$ cat config.mk
export PLATFORM = asap7
export DESIGN_NAME = sp_ram_be
export DESIGN_NICKNAME = d
export VERILOG_FILES = /design/src/rtl/sp_ram_pkg.sv /design/src/rtl/sp_ram_init_fsm.sv /design/src/rtl/sp_ram_be.sv
export SDC_FILE = /design/constraint.sdc
export NUM_CORES = 1
export LEC_CHECK = 0
export BUFFER_PORTS_ARGS = -buffer_cell BUFx2_ASAP7_75t_R
export CAP_MARGIN = 20
export CORE_MARGIN = 1
export CORE_UTILIZATION = 47
export CORNER = TC
export DETAILED_ROUTE_END_ITERATION = 8
export PLACE_DENSITY = 0.62
export SLEW_MARGIN = 10
export SYNTH_ARGS = -nofsm -noshare
export SYNTH_HDL_FRONTEND = slang
export SYNTH_HIERARCHICAL = 1
export SYNTH_MINIMUM_KEEP_SIZE = 0
export SYNTH_SLANG_ARGS = --single-unit
$ cat constraint.sdc
# times in ps, capacitances in fF
create_clock -name clk -period 452 [get_ports clk]
set_input_delay 45.2 -clock clk [delete_from_list [all_inputs] [get_ports clk]]
set_output_delay 45.2 -clock clk [all_outputs]
set_load 0.5 [all_outputs]
$ cat src/rtl/sp_ram_pkg.sv
// Shared types and constants for the byte-enabled single-port RAM (sp_ram_be).
package sp_ram_pkg;

   localparam int unsigned BYTE_W = 8;

   typedef enum logic [1:0] {
      WR_NO_CHANGE   = 2'd0,
      WR_READ_FIRST  = 2'd1,
      WR_WRITE_FIRST = 2'd2
   } wr_mode_t;

   typedef enum logic {
      ST_INIT = 1'b0,
      ST_IDLE = 1'b1
   } state_t;

endpackage

$ cat src/rtl/sp_ram_init_fsm.sv
// Power-up/reset initialisation sequencer: sweeps every word address once, then goes idle.
module sp_ram_init_fsm
   import sp_ram_pkg::*;
#(
   parameter int unsigned ADDR_WIDTH = 4
) (
   input  logic                  clk,
   input  logic                  rst,
   output logic                  init_busy,
   output logic                  init_we,
   output logic [ADDR_WIDTH-1:0] init_addr
);

   state_t                state_q;
   logic [ADDR_WIDTH-1:0] cnt_q;

   always_ff @(posedge clk or posedge rst) begin
      if (rst) begin
         state_q   <= ST_INIT;
         cnt_q     <= '0;
         init_busy <= 1'b1;
      end else begin
         unique case (state_q)
            ST_INIT: begin
               cnt_q <= cnt_q + 1'b1;
               // The edge that writes the last address also ends the sequence.
               if (cnt_q == {ADDR_WIDTH{1'b1}}) begin
                  state_q   <= ST_IDLE;
                  init_busy <= 1'b0;
               end
            end
            ST_IDLE: begin
            end
         endcase
      end
   end

   assign init_we   = (state_q == ST_INIT);
   assign init_addr = cnt_q;

endmodule

$ cat src/rtl/sp_ram_be.sv
// Single-port synchronous RAM with byte enables, selectable write-cycle dout and self-init.
// Optional extra output register stage when SP_RAM_OUT_REG_EN is defined.
module sp_ram_be
   import sp_ram_pkg::*;
#(
   parameter int unsigned           DATA_WIDTH = 16,
   parameter int unsigned           ADDR_WIDTH = 4,
   parameter int unsigned           WR_MODE    = 0,
   parameter logic [DATA_WIDTH-1:0] INIT_VALUE = '0
) (
   input  logic                         clk,
   input  logic                         rst,
   input  logic                         chip_enable,
   input  logic                         write_enable,
   input  logic [DATA_WIDTH/BYTE_W-1:0] byte_enable,
   input  logic [ADDR_WIDTH-1:0]        address,
   input  logic [DATA_WIDTH-1:0]        din,
   output logic [DATA_WIDTH-1:0]        dout,
   output logic                         dout_valid,
   output logic                         init_busy
);

   localparam int unsigned DEPTH  = 2 ** ADDR_WIDTH;
   localparam int unsigned NBYTES = DATA_WIDTH / BYTE_W;
   localparam wr_mode_t    MODE   = wr_mode_t'(WR_MODE[1:0]);

   logic [DATA_WIDTH-1:0] mem_q [DEPTH];
   logic                  init_we;
   logic [ADDR_WIDTH-1:0] init_addr;
   logic                  rd_en, wr_en;
   logic [DATA_WIDTH-1:0] old_word, merged_word;
   logic [DATA_WIDTH-1:0] dout_d, dout_q;
   logic                  valid_d, valid_q;

   sp_ram_init_fsm #(
      .ADDR_WIDTH(ADDR_WIDTH)
   ) u_init_fsm (
      .clk      (clk),
      .rst      (rst),
      .init_busy(init_busy),
      .init_we  (init_we),
      .init_addr(init_addr)
   );

   assign rd_en    = chip_enable & ~init_busy & ~write_enable;
   assign wr_en    = chip_enable & ~init_busy & write_enable;
   assign old_word = mem_q[address];

   always_comb begin
      merged_word = old_word;
      for (int unsigned i = 0; i < NBYTES; i++) begin
         if (byte_enable[i]) merged_word[i*BYTE_W +: BYTE_W] = din[i*BYTE_W +: BYTE_W];
      end
   end

   // Whole-word write of the merged value; unmasked bytes rewrite their old contents.
   always_ff @(posedge clk) begin
      if (init_we) begin
         mem_q[init_addr] <= INIT_VALUE;
      end else if (wr_en) begin
         mem_q[address] <= merged_word;
      end
   end

   always_comb begin
      dout_d  = dout_q;
      valid_d = 1'b0;
      if (rd_en) begin
         dout_d  = old_word;
         valid_d = 1'b1;
      end else if (wr_en) begin
         case (MODE)
            WR_READ_FIRST: begin
               dout_d  = old_word;
               valid_d = 1'b1;
            end
            WR_WRITE_FIRST: begin
               dout_d  = merged_word;
               valid_d = 1'b1;
            end
            default: begin
            end
         endcase
      end
   end

   always_ff @(posedge clk or posedge rst) begin
      if (rst) begin
         dout_q  <= '0;
         valid_q <= 1'b0;
      end else begin
         dout_q  <= dout_d;
         valid_q <= valid_d;
      end
   end

`ifdef SP_RAM_OUT_REG_EN
   logic [DATA_WIDTH-1:0] dout_q2;
   logic                  valid_q2;

   always_ff @(posedge clk or posedge rst) begin
      if (rst) begin
         dout_q2  <= '0;
         valid_q2 <= 1'b0;
      end else begin
         dout_q2  <= dout_q;
         valid_q2 <= valid_q;
      end
   end

   assign dout       = dout_q2;
   assign dout_valid = valid_q2;
`else
   assign dout       = dout_q;
   assign dout_valid = valid_q;
`endif

endmodule

==> results of run 1 <==
per-layer routing:
metal  wire, um  part of all wire
M2         1890              0.43
M3         2120              0.48
M4          312             0.070
M5          103             0.023
M6            0                 0
M7            0                 0
layout make-up:
type	count	area [sq um]
clock inverters	2	0.175
tie cells	23	1.01
flip-flops and latches	279	83.4
well taps	148	4.32
fillers	2055	198
inverters	61	2.71
clock buffers	63	9.21
multi-input cells	973	96.2
repair buffers	99	8.98
flip-flops by register name (all words and copies together), names as in the netlist:
signal and cells:
u_init_fsm/state_q 1, dout 16, mem_q 256, u_init_fsm/init_addr 4
dout_valid 1, u_init_fsm/init_busy 1
power by group:
part	total, mW	switching (mW)	internal [mW]
sequential	0.934	0.0632	0.870
combinational	0.345	0.138	0.207
clock	0.647	0.270	0.377
total	1.93	0.471	1.45
cells in the mapped netlist, drive strengths merged:
master and count:
XNOR2 3, OA21 285, AND5 4, DFFASRHQN 23, BUF 115, AOI22 2, OR4 19, AO221 26
OA211 25, INV 61, NOR2 2, OAI21 1, OR5 1, AOI211 1, OR3 6, DFFHQN 256
AO22 15, NAND2 270, AOI21 21, AO21 135, TIEHI 2, OR2 11, AND2 126, AOI221 20
per-stage QoR:
stage / util / area (sq um) / hold WS, ps
after floorplan: - / 194 / 37.4
after global placement: 0.486 / 196 / 58.1
after detailed placement: 0.486 / 196 / 58.7
after CTS: 0.510 / 206 / 10.1
after global routing: 0.510 / 206 / 9.69
final: 0.510 / 206 / 16.3
worst register-to-register path: stages (launching register included):
cell and delay [ps]:
DFFASRHQNx1 89, INVx1 35, AND5x1 41, AO21x1 41, OR4x1 44, BUFx3 48
NAND2x1 46, OA21x2 25
worst paths after layout:
| kind | startpoint | end | slack [ps] | cells after the start |
|---|---|---|---|---|
| setup reg to reg | u_init_fsm/state_q | mem_q[0][4] | 65 | 7 |
| hold / removal | rst | u_init_fsm/init_addr[3] | 16 | 6 |
| min in group clk | din[7] | mem_q[15][7] | 17 | 4 |
| hold reg to reg | dout[3] | dout[3] | 58 | 1 |
| setup / recovery | u_init_fsm/state_q | mem_q[0][4] | 65 | 7 |
| max in group asynchronous | rst | dout[4] | 386 | 5 |
kinds of logic (layout without fill, tap and decap cells):
logic type | after synthesis | in the layout | share of synthesized area
AOI/OAI and AO/OA | 531 | 531 | 0.294
xor gates and xnor gates | 3 | 3 | 0.00257
buffers and inverters | 176 | 225 | 0.0674
DFF | 279 | 279 | 0.433
other | 2 | 23 | 0.000454
and+or+nand+nor | 439 | 439 | 0.202
==> qor.yml, run 1 <==
critical_path:
  worst_setup_path_start_kind: "flip-flop"
  delay_of_the_slowest_cell_on_the_worst_path_ps: 89
  critical_path.endpoint_type: "flip-flop"
  timing.critical_path.fanout_max: 32
  worstPathArrival_ps: 468
  critical_path.n_buffers_inverters: 2
  crit_path_top_delay_cell: "DFFASRHQNx1"
  critPathKind: "reg -> reg"
  critPathTopFamily: "simple AND/OR/NAND/NOR gates"
  cp_data_required_time_ps: 533
  worstPathCellList: "INVx1, AND5x1, AO21x1, OR4x1, BUFx3, NAND2x1, OA21x2"
synth:
  post_synth.cell_area_avg_sq_um: 0.135
  synth.top_cells.by_area: "DFFHQNx1 39%, OA21x2 15%, NAND2x1 12%"
  synthesis.area_sq_um: 193
  sequential_area_share_after_synthesis: 0.433
  ys_seq_elements: 279
  synth.distinct_cells: 33
  yosys_warning_total: 33
  syn-instance-count: 1430
  synthDominantAreaCellType: "DFFHQNx1"
  synth_top_cell_area_share: 0.387
floorplan:
  start_util: 0.477
  die_y_um: 22.2
  ios: 44
  chipWidth_um: 22.2
  core_area_sq_um: 404
  num_rows: 74
  die_area_sq_um: 495
drt:
  route.detailed.vias_per_inst: 7.94
  detail_route.wl_per_cell_um: 2.69
  num_vias: 13077
  detail_route.first_pass.iterations: 4
  postRouteAntennaNets: 0
  routed_wl_um: 4430
  drt_first_iter_violations: 263
  drc_errors: 0
clocking:
  clock_tree.buffer_depth: 3
  postCtsResizedCells: 0
  clock_sink_count: 279
  cts-buffers-inserted: 36
  cts_tree: "done"
  worstSkewPairLatency_ps: 99
  clkSlewWorstSetupHoldPaths_ps: 15
  cts_setup_buffers: 0
  cts_hold_buf: 4
  htreeDepth: 2
  cts-root-buf: "BUFx4"
timing:
  timing.final.hold_violations: 0
  finalSetupViolCount: 0
  rsz0062_at_grt: "false"
  slew_violations: 0
  finalCriticalPeriod_ps: 387
  timing_worst_slew_pin_value_ps: 145
  fin_setup_tns_ps: 0
  finalCritPeriodShare: 0.857
  relSlewSlack: 0.546
  fin_skew_ps: 9.33
  max_clk_rate_mhz: 2580
  post-route-worst-setup-slack_ps: 64.7
layout:
  layout.cells.most_common_list: "285 x OA21x2, 270 x NAND2x1, 256 x DFFHQNx1"
  nets: 1499
  synthToLayoutAreaGrowth_pct: 6.92
  mostFrequentLayoutCell: "OA21x2"
  insertedDiodeCount: 0
  instances_no_fill: 1648
  fraction_of_final_layout_cells_with_drive_strength_greater_than_1: 0.411
grt:
  grt_pass1_wl_um: 6590
  m3_use_gr: 0.212
  first_global_vias: 11385
  globalRoutem4Util: 0.0211
  globalRoutem2Util: 0.262
  grtUsageTotal: 0.106
  globalRoute.totalOverflow: 0
  grt_max_degree: 71
  top_usage_layer: "M2"
run_status:
  status: "completed"
power:
  totalPowerFinal_mw: 1.93
  ir_worst_vdd_v: 0.00254
  leakage_nw: 179
  power-per-cell-area_nw_per_um2: 9350
worst_hold_path:
  worst_hold_path_type: "in -> async"
place:
  detailedPlacementHpwl_um: 2600
  post-place-ws_ps: 74.8
  routabilityCongestion: 0.561
  port-buffer-count: 43
  dpl.cell_count: 1579
job:
  cap_viol_max_count: 0
Note: power is estimated with default switching activity, not from simulation.
==> run 2, diff against run 1 <==
REMOVE_ABC_BUFFERS = 1   (was not set)
==> run 2 against run 1 <==
- clock power is 9.4% lower
- die area unchanged
- count of clock-buffer cells in the layout fell by 4
- non-clock buffer count grew 3
- utilization is 0.27 points lower
- fmax shrank 3.1%
- cell count is the same
- highest routed layer unchanged
==> qor.yml, run 2 (same netlist as run 1, synthesis figures left out) <==
power:
  total_switching_power_mw: 0.463
  part_of_the_power_in_the_clock_network: 0.314
  sequentialPowerShare: 0.501
  leakage_nw: 176
  power.share.combinational: 0.185
  power-per-cell-area_nw_per_um2: 9110
  cell_internal_pwr_mw: 1.40
  ir_worst_vdd_v: 0.00263
  totalPowerFinal_mw: 1.87
  netSwitchingFraction: 0.248
critical_path:
  worst_setup_path_start_kind: "flip-flop"
  cp_data_required_time_ps: 534
  regToRegStartpoint: "u_init_fsm/state_q"
  critical_path.endpoint_type: "flip-flop"
  critPathKind: "reg -> reg"
  regToRegSetupSlack_ps: 52
  rr_endpoint: "mem_q[9][1]"
  r2r.worst_path.cells: 6
  timing.critical_path.fanout_max: 32
  worstPathArrival_ps: 482
drt:
  detail_route.first_pass.iterations: 4
  route.detailed.vias_per_inst: 7.74
  postRouteAntennaNets: 0
  num_vias: 12752
  drt_first_iter_violations: 237
  routed_wl_um: 4040
  drc_errors: 0
  detail_route.wl_per_cell_um: 2.45
timing:
  max_clk_rate_mhz: 2500
  relSlewSlack: 0.433
  finalCriticalPeriod_ps: 400
  timing.final.hold_violations: 0
  post-route-worst-setup-slack_ps: 52.2
  finalCritPeriodShare: 0.885
  timing_worst_slew_pin_value_ps: 182
  hold-worst-slack_ps: 6.89
  slew_violations: 0
  rsz0062_at_grt: "false"
  finalSetupViolCount: 0
  fin_skew_ps: 7.00
floorplan:
  num_rows: 74
  core_area_sq_um: 404
  die_y_um: 22.2
  die_area_sq_um: 495
  ios: 44
  start_util: 0.477
  chipWidth_um: 22.2
worst_hold_path:
  origin_of_the_worst_min_delay_path: "din[4]"
  min_delay_worst_endpoint: "mem_q[8][4]"
  worst_hold_path_type: "in -> reg"
  worst_hold_path.num_cells: 4
clocking:
  postCtsResizedCells: 0
  cts-root-buf: "BUFx4"
  worstSkewPairLatency_ps: 98
  cts_tree: "done"
  clock_tree.buffer_depth: 3
  clkSlewWorstSetupHoldPaths_ps: 16
  htreeDepth: 2
  cts_setup_buffers: 0
  cts-buffers-inserted: 36
  clock_sink_count: 279
grt:
  grtUsageTotal: 0.0976
  grt_pass1_wl_um: 6220
  globalRoute.totalOverflow: 0
  first_global_vias: 11601
  grt_max_degree: 58
layout:
  seq_area_sq_um: 83.4
  final.fill_count: 2105
  top_register: "mem_q"
  layout.cells.most_common_list: "285 x OA21x2, 270 x NAND2x1, 256 x DFFHQNx1"
  multi_input_area_sq_um: 96.2
  fraction_of_final_layout_cells_with_drive_strength_greater_than_1: 0.411
  nets: 1502
  synthToLayoutAreaGrowth_pct: 6.36
  insertedDiodeCount: 0
  largest_register_ff_count: 256
  mostFrequentLayoutCell: "OA21x2"
place:
  post-place-ws_ps: 70.9
  port-buffer-count: 43
  routabilityCongestion: 0.546
  detailedPlacementHpwl_um: 2480
job:
  cap_viol_max_count: 0
run_status:
  status: "completed"
-- run 2: worst max path at each step --
stage	end	depth (start not counted)	start	slack, ps
detailed placement	mem_q[9][1]	6	u_init_fsm/state_q	71
global placement	mem_q[9][5]	6	u_init_fsm/state_q	70
global route	mem_q[11][1]	6	u_init_fsm/state_q	50
finish	mem_q[9][1]	6	u_init_fsm/state_q	52
CTS	mem_q[9][1]	6	u_init_fsm/state_q	68
floorplan	mem_q[7][0]	5	u_init_fsm/state_q	-4
-- run 2: layout make-up --
type                    instances  share of cell area
clock buffers                  59              0.0391
clock inverters                 3             0.00128
inverters                      61              0.0132
multi-input cells             973               0.470
flip-flops and latches        279               0.407
well taps                     148              0.0211
tie cells                      23             0.00491
repair buffers                102              0.0440
-- run 2: per-stage QoR --
step	instances	setup TNS, ps	cell area, sq um	utilization
final	1648	0	205	0.508
after global routing	1648	0	205	0.508
after CTS	1648	0	205	0.508
after detailed placement	1582	0	196	0.487
after global placement	1582	0	196	0.487
after floorplan	1336	-739	183	-
-- run 2: metal layers --
metal | vias up | routed length (um) | track usage
M1 | 4927 | - | -
M2 | 7302 | 1790 | 0.240
M3 | 447 | 1940 | 0.197
M4 | 76 | 214 | 0.0169
M5 | 0 | 86 | 0.0203
M6 | 0 | 0 | 0
M7 | - | 0 | 0
-- run 2: critical path, stage by stage, from the launching register on --
cell and delay (ps):
DFFASRHQNx1 91, OR4x1 70, AO21x1 47, OR4x1 43, BUFx3 37, NAND2x1 31
OA21x2 26
-- run 2: what timing repair did --
| action | CTS | global route |
|---|---|---|
| setup endpoints to repair | 0 | 0 |
| hold buffers | 4 | 0 |
| hold endpoints to repair | 23 | 0 |
-- run 2: power groups by stage --
| stage | sequential (mW) | combinational, mW | clock [mW] |
|---|---|---|---|
| 2_1_floorplan | 0.950 | 0.286 | 0 |
| 3_3_place_gp | 0.956 | 0.342 | 0 |
| 3_5_place_dp | 0.955 | 0.344 | 0 |
| 4_1_cts | 0.934 | 0.346 | 0.594 |
| 5_1_grt | 0.939 | 0.363 | 0.620 |
| 6_report | 0.934 | 0.345 | 0.586 |
==> run 3, diff against run 2 <==
ABC_AREA = 1   (was not set)
CTS_BUF_LIST = BUFx8_ASAP7_75t_R   (was not set)
==> run 3 against run 2 <==
- sequential share of layout area decreased by 6.3 points
- synthesized cell count up 27%
- sequential cell count did not move
- utilization down 2.9 points
- largest cell class unchanged
==> qor.yml, run 3 <==
synth:
  yosys_warning_total: 33
  synth_top_cell_area_share: 0.331
  synth.distinct_cells: 29
  post_synth.cell_area_avg_sq_um: 0.132
  sequential_area_share_after_synthesis: 0.346
  synthDominantAreaCellType: "AOI21x1"
  ys_seq_elements: 279
  synthesis.area_sq_um: 241
  synth_ff_type: "DFFHQNx1"
  synth.top_cells.by_area: "AOI21x1 33%, DFFHQNx1 31%, INVx1 5.2%"
  syn-instance-count: 1821
  postSynth.asyncResetShare: 0.0824
  yosysMostFrequentCell: "AOI21x1"
  synth_common_cells: "685 x AOI21x1, 284 x INVx1, 256 x DFFHQNx1"
place:
  port-buffer-count: 43
  routabilityCongestion: 0.546
  detailedPlacementHpwl_um: 3230
  post-place-ws_ps: 52.6
drt:
  routed_wl_um: 5150
  postRouteAntennaNets: 0
  drc_errors: 0
  num_vias: 15512
  detail_route.first_pass.iterations: 3
  drt_first_iter_violations: 221
  route.detailed.vias_per_inst: 7.66
  detail_route.wl_per_cell_um: 2.54
critical_path:
  regToRegSetupSlack_ps: 43
  r2r.worst_path.cells: 10
  worstPathArrival_ps: 472
  critPathMostFrequentCell: "NOR2x2"
  worst_setup_path_start_kind: "flip-flop"
  worstPathCellList: "INVx1, NOR2x2, NAND2x2, NOR2x2, NAND2x1, NAND2x2, NOR2x2, BUFx6f, AOI21x1, AOI21x1"
  crit_path_top_delay_cell: "DFFASRHQNx1"
  critical_path.endpoint_type: "flip-flop"
  delay_of_the_slowest_cell_on_the_worst_path_ps: 69
  timing.critical_path.fanout_max: 36
  cp_data_required_time_ps: 515
  critPathKind: "reg -> reg"
timing:
  post-route-worst-setup-slack_ps: 43.1
  finalCriticalPeriod_ps: 409
  finalSetupViolCount: 0
  hold-worst-slack_ps: 7.43
  slew_violations: 0
  fin_skew_ps: 5.96
  finalCritPeriodShare: 0.905
  max_clk_rate_mhz: 2450
  rsz0062_at_grt: "false"
  timing_worst_slew_pin_value_ps: 198
  relSlewSlack: 0.383
  timing.final.hold_violations: 0
layout:
  final.fill_count: 2578
  synthToLayoutAreaGrowth_pct: 0.435
  nets: 1859
  mostFrequentLayoutCell: "AOI21x1"
  fraction_of_final_layout_cells_with_drive_strength_greater_than_1: 0.115
  largest_register_ff_count: 256
  layout.cells.most_common_list: "685 x AOI21x1, 300 x INVx1, 256 x DFFHQNx1"
  top_register: "mem_q"
  insertedDiodeCount: 0
grt:
  grtUsageTotal: 0.103
  globalRoute.totalOverflow: 0
  first_global_vias: 13906
  grt_max_degree: 56
  grt_pass1_wl_um: 7890
worst_hold_path:
  worst_hold_path_type: "in -> async"
power:
  power-per-cell-area_nw_per_um2: 8440
  totalPowerFinal_mw: 2.04
  ir_worst_vdd_v: 0.00255
  leakage_nw: 187
clocking:
  clkSlewWorstSetupHoldPaths_ps: 15
  clock_sink_count: 279
  clock_tree.buffer_depth: 3
  cts-root-buf: "BUFx8"
  worstSkewPairLatency_ps: 84
  htreeDepth: 2
  cts-buffers-inserted: 36
  cts_tree: "done"
floorplan:
  ios: 44
  core_area_sq_um: 506
  die_area_sq_um: 608
  die_y_um: 24.7
  num_rows: 83
  chipWidth_um: 24.7
  start_util: 0.477
run_status:
  status: "completed"
job:
  cap_viol_max_count: 0
-- run 3: worst paths after layout --
path,startpoint,endpoint
setup / recovery,u_init_fsm/init_busy,mem_q[5][10]
hold / removal,rst,u_init_fsm/init_addr[3]
setup reg to reg,u_init_fsm/init_busy,mem_q[5][10]
hold reg to reg,u_init_fsm/init_busy,u_init_fsm/init_busy
max in group asynchronous,rst,dout[1]
min in group clk,din[14],mem_q[3][14]
-- run 3: kinds of logic after synthesis --
family                    synth area share
AOI/OAI and AO/OA                    0.397
buffers and inverters                0.150
DFF                                  0.346
and+or+nand+nor                      0.105
xor gates and xnor gates           0.00212
other                             0.000363
-- run 3: critical path: cells and delay by family, from the launching register on --
kind            cells  cell delay [ps]
simple gates        6              182
flops               1               69
compound gates      2               41
buf+inv             2               82
-- run 3: layout make-up --
type                       instances  area (sq um)  share of cell area
sequential                       279          83.4               0.344
tap                              166          4.84              0.0200
multi-input combinational       1099           121               0.502
clock inverter                    19         0.919             0.00379
tie                               23          1.01             0.00415
clock buffer                      44          7.70              0.0318
inverter                         292          12.9              0.0535
timing repair buffer             102          9.91              0.0409
-- run 3: power breakdown --
part	switching, mW	leakage, nW	internal, mW
Sequential	0.0698	61.4	0.899
Combinational	0.300	115	0.166
Clock	0.273	11.1	0.337
-- run 3: repair_timing --
item | 4_1_cts | 5_1_grt
gates resized for setup | 0 | 0
setup buffers | 0 | 0
hold buffers | 2 | 0
endpoints found under the hold margin | 6 | 0
-- run 3: through the flow --
step	utilization	cell area (sq um)	TNS, ps	cells
6_report	0.479	242	0	2024
5_1_grt	0.479	242	0	2024
4_1_cts	0.479	242	0	2024
3_5_place_dp	0.461	233	0	1959
3_3_place_gp	0.461	233	0	1959
2_1_floorplan	-	219	-8558	1693
-- run 3: metal layers --
metal / GRT usage / wire (um)
M2: 0.253 / 2140
M3: 0.211 / 2550
M4: 0.0148 / 346
M5: 0.0207 / 106
M6: 0 / 0
M7: 0 / 0
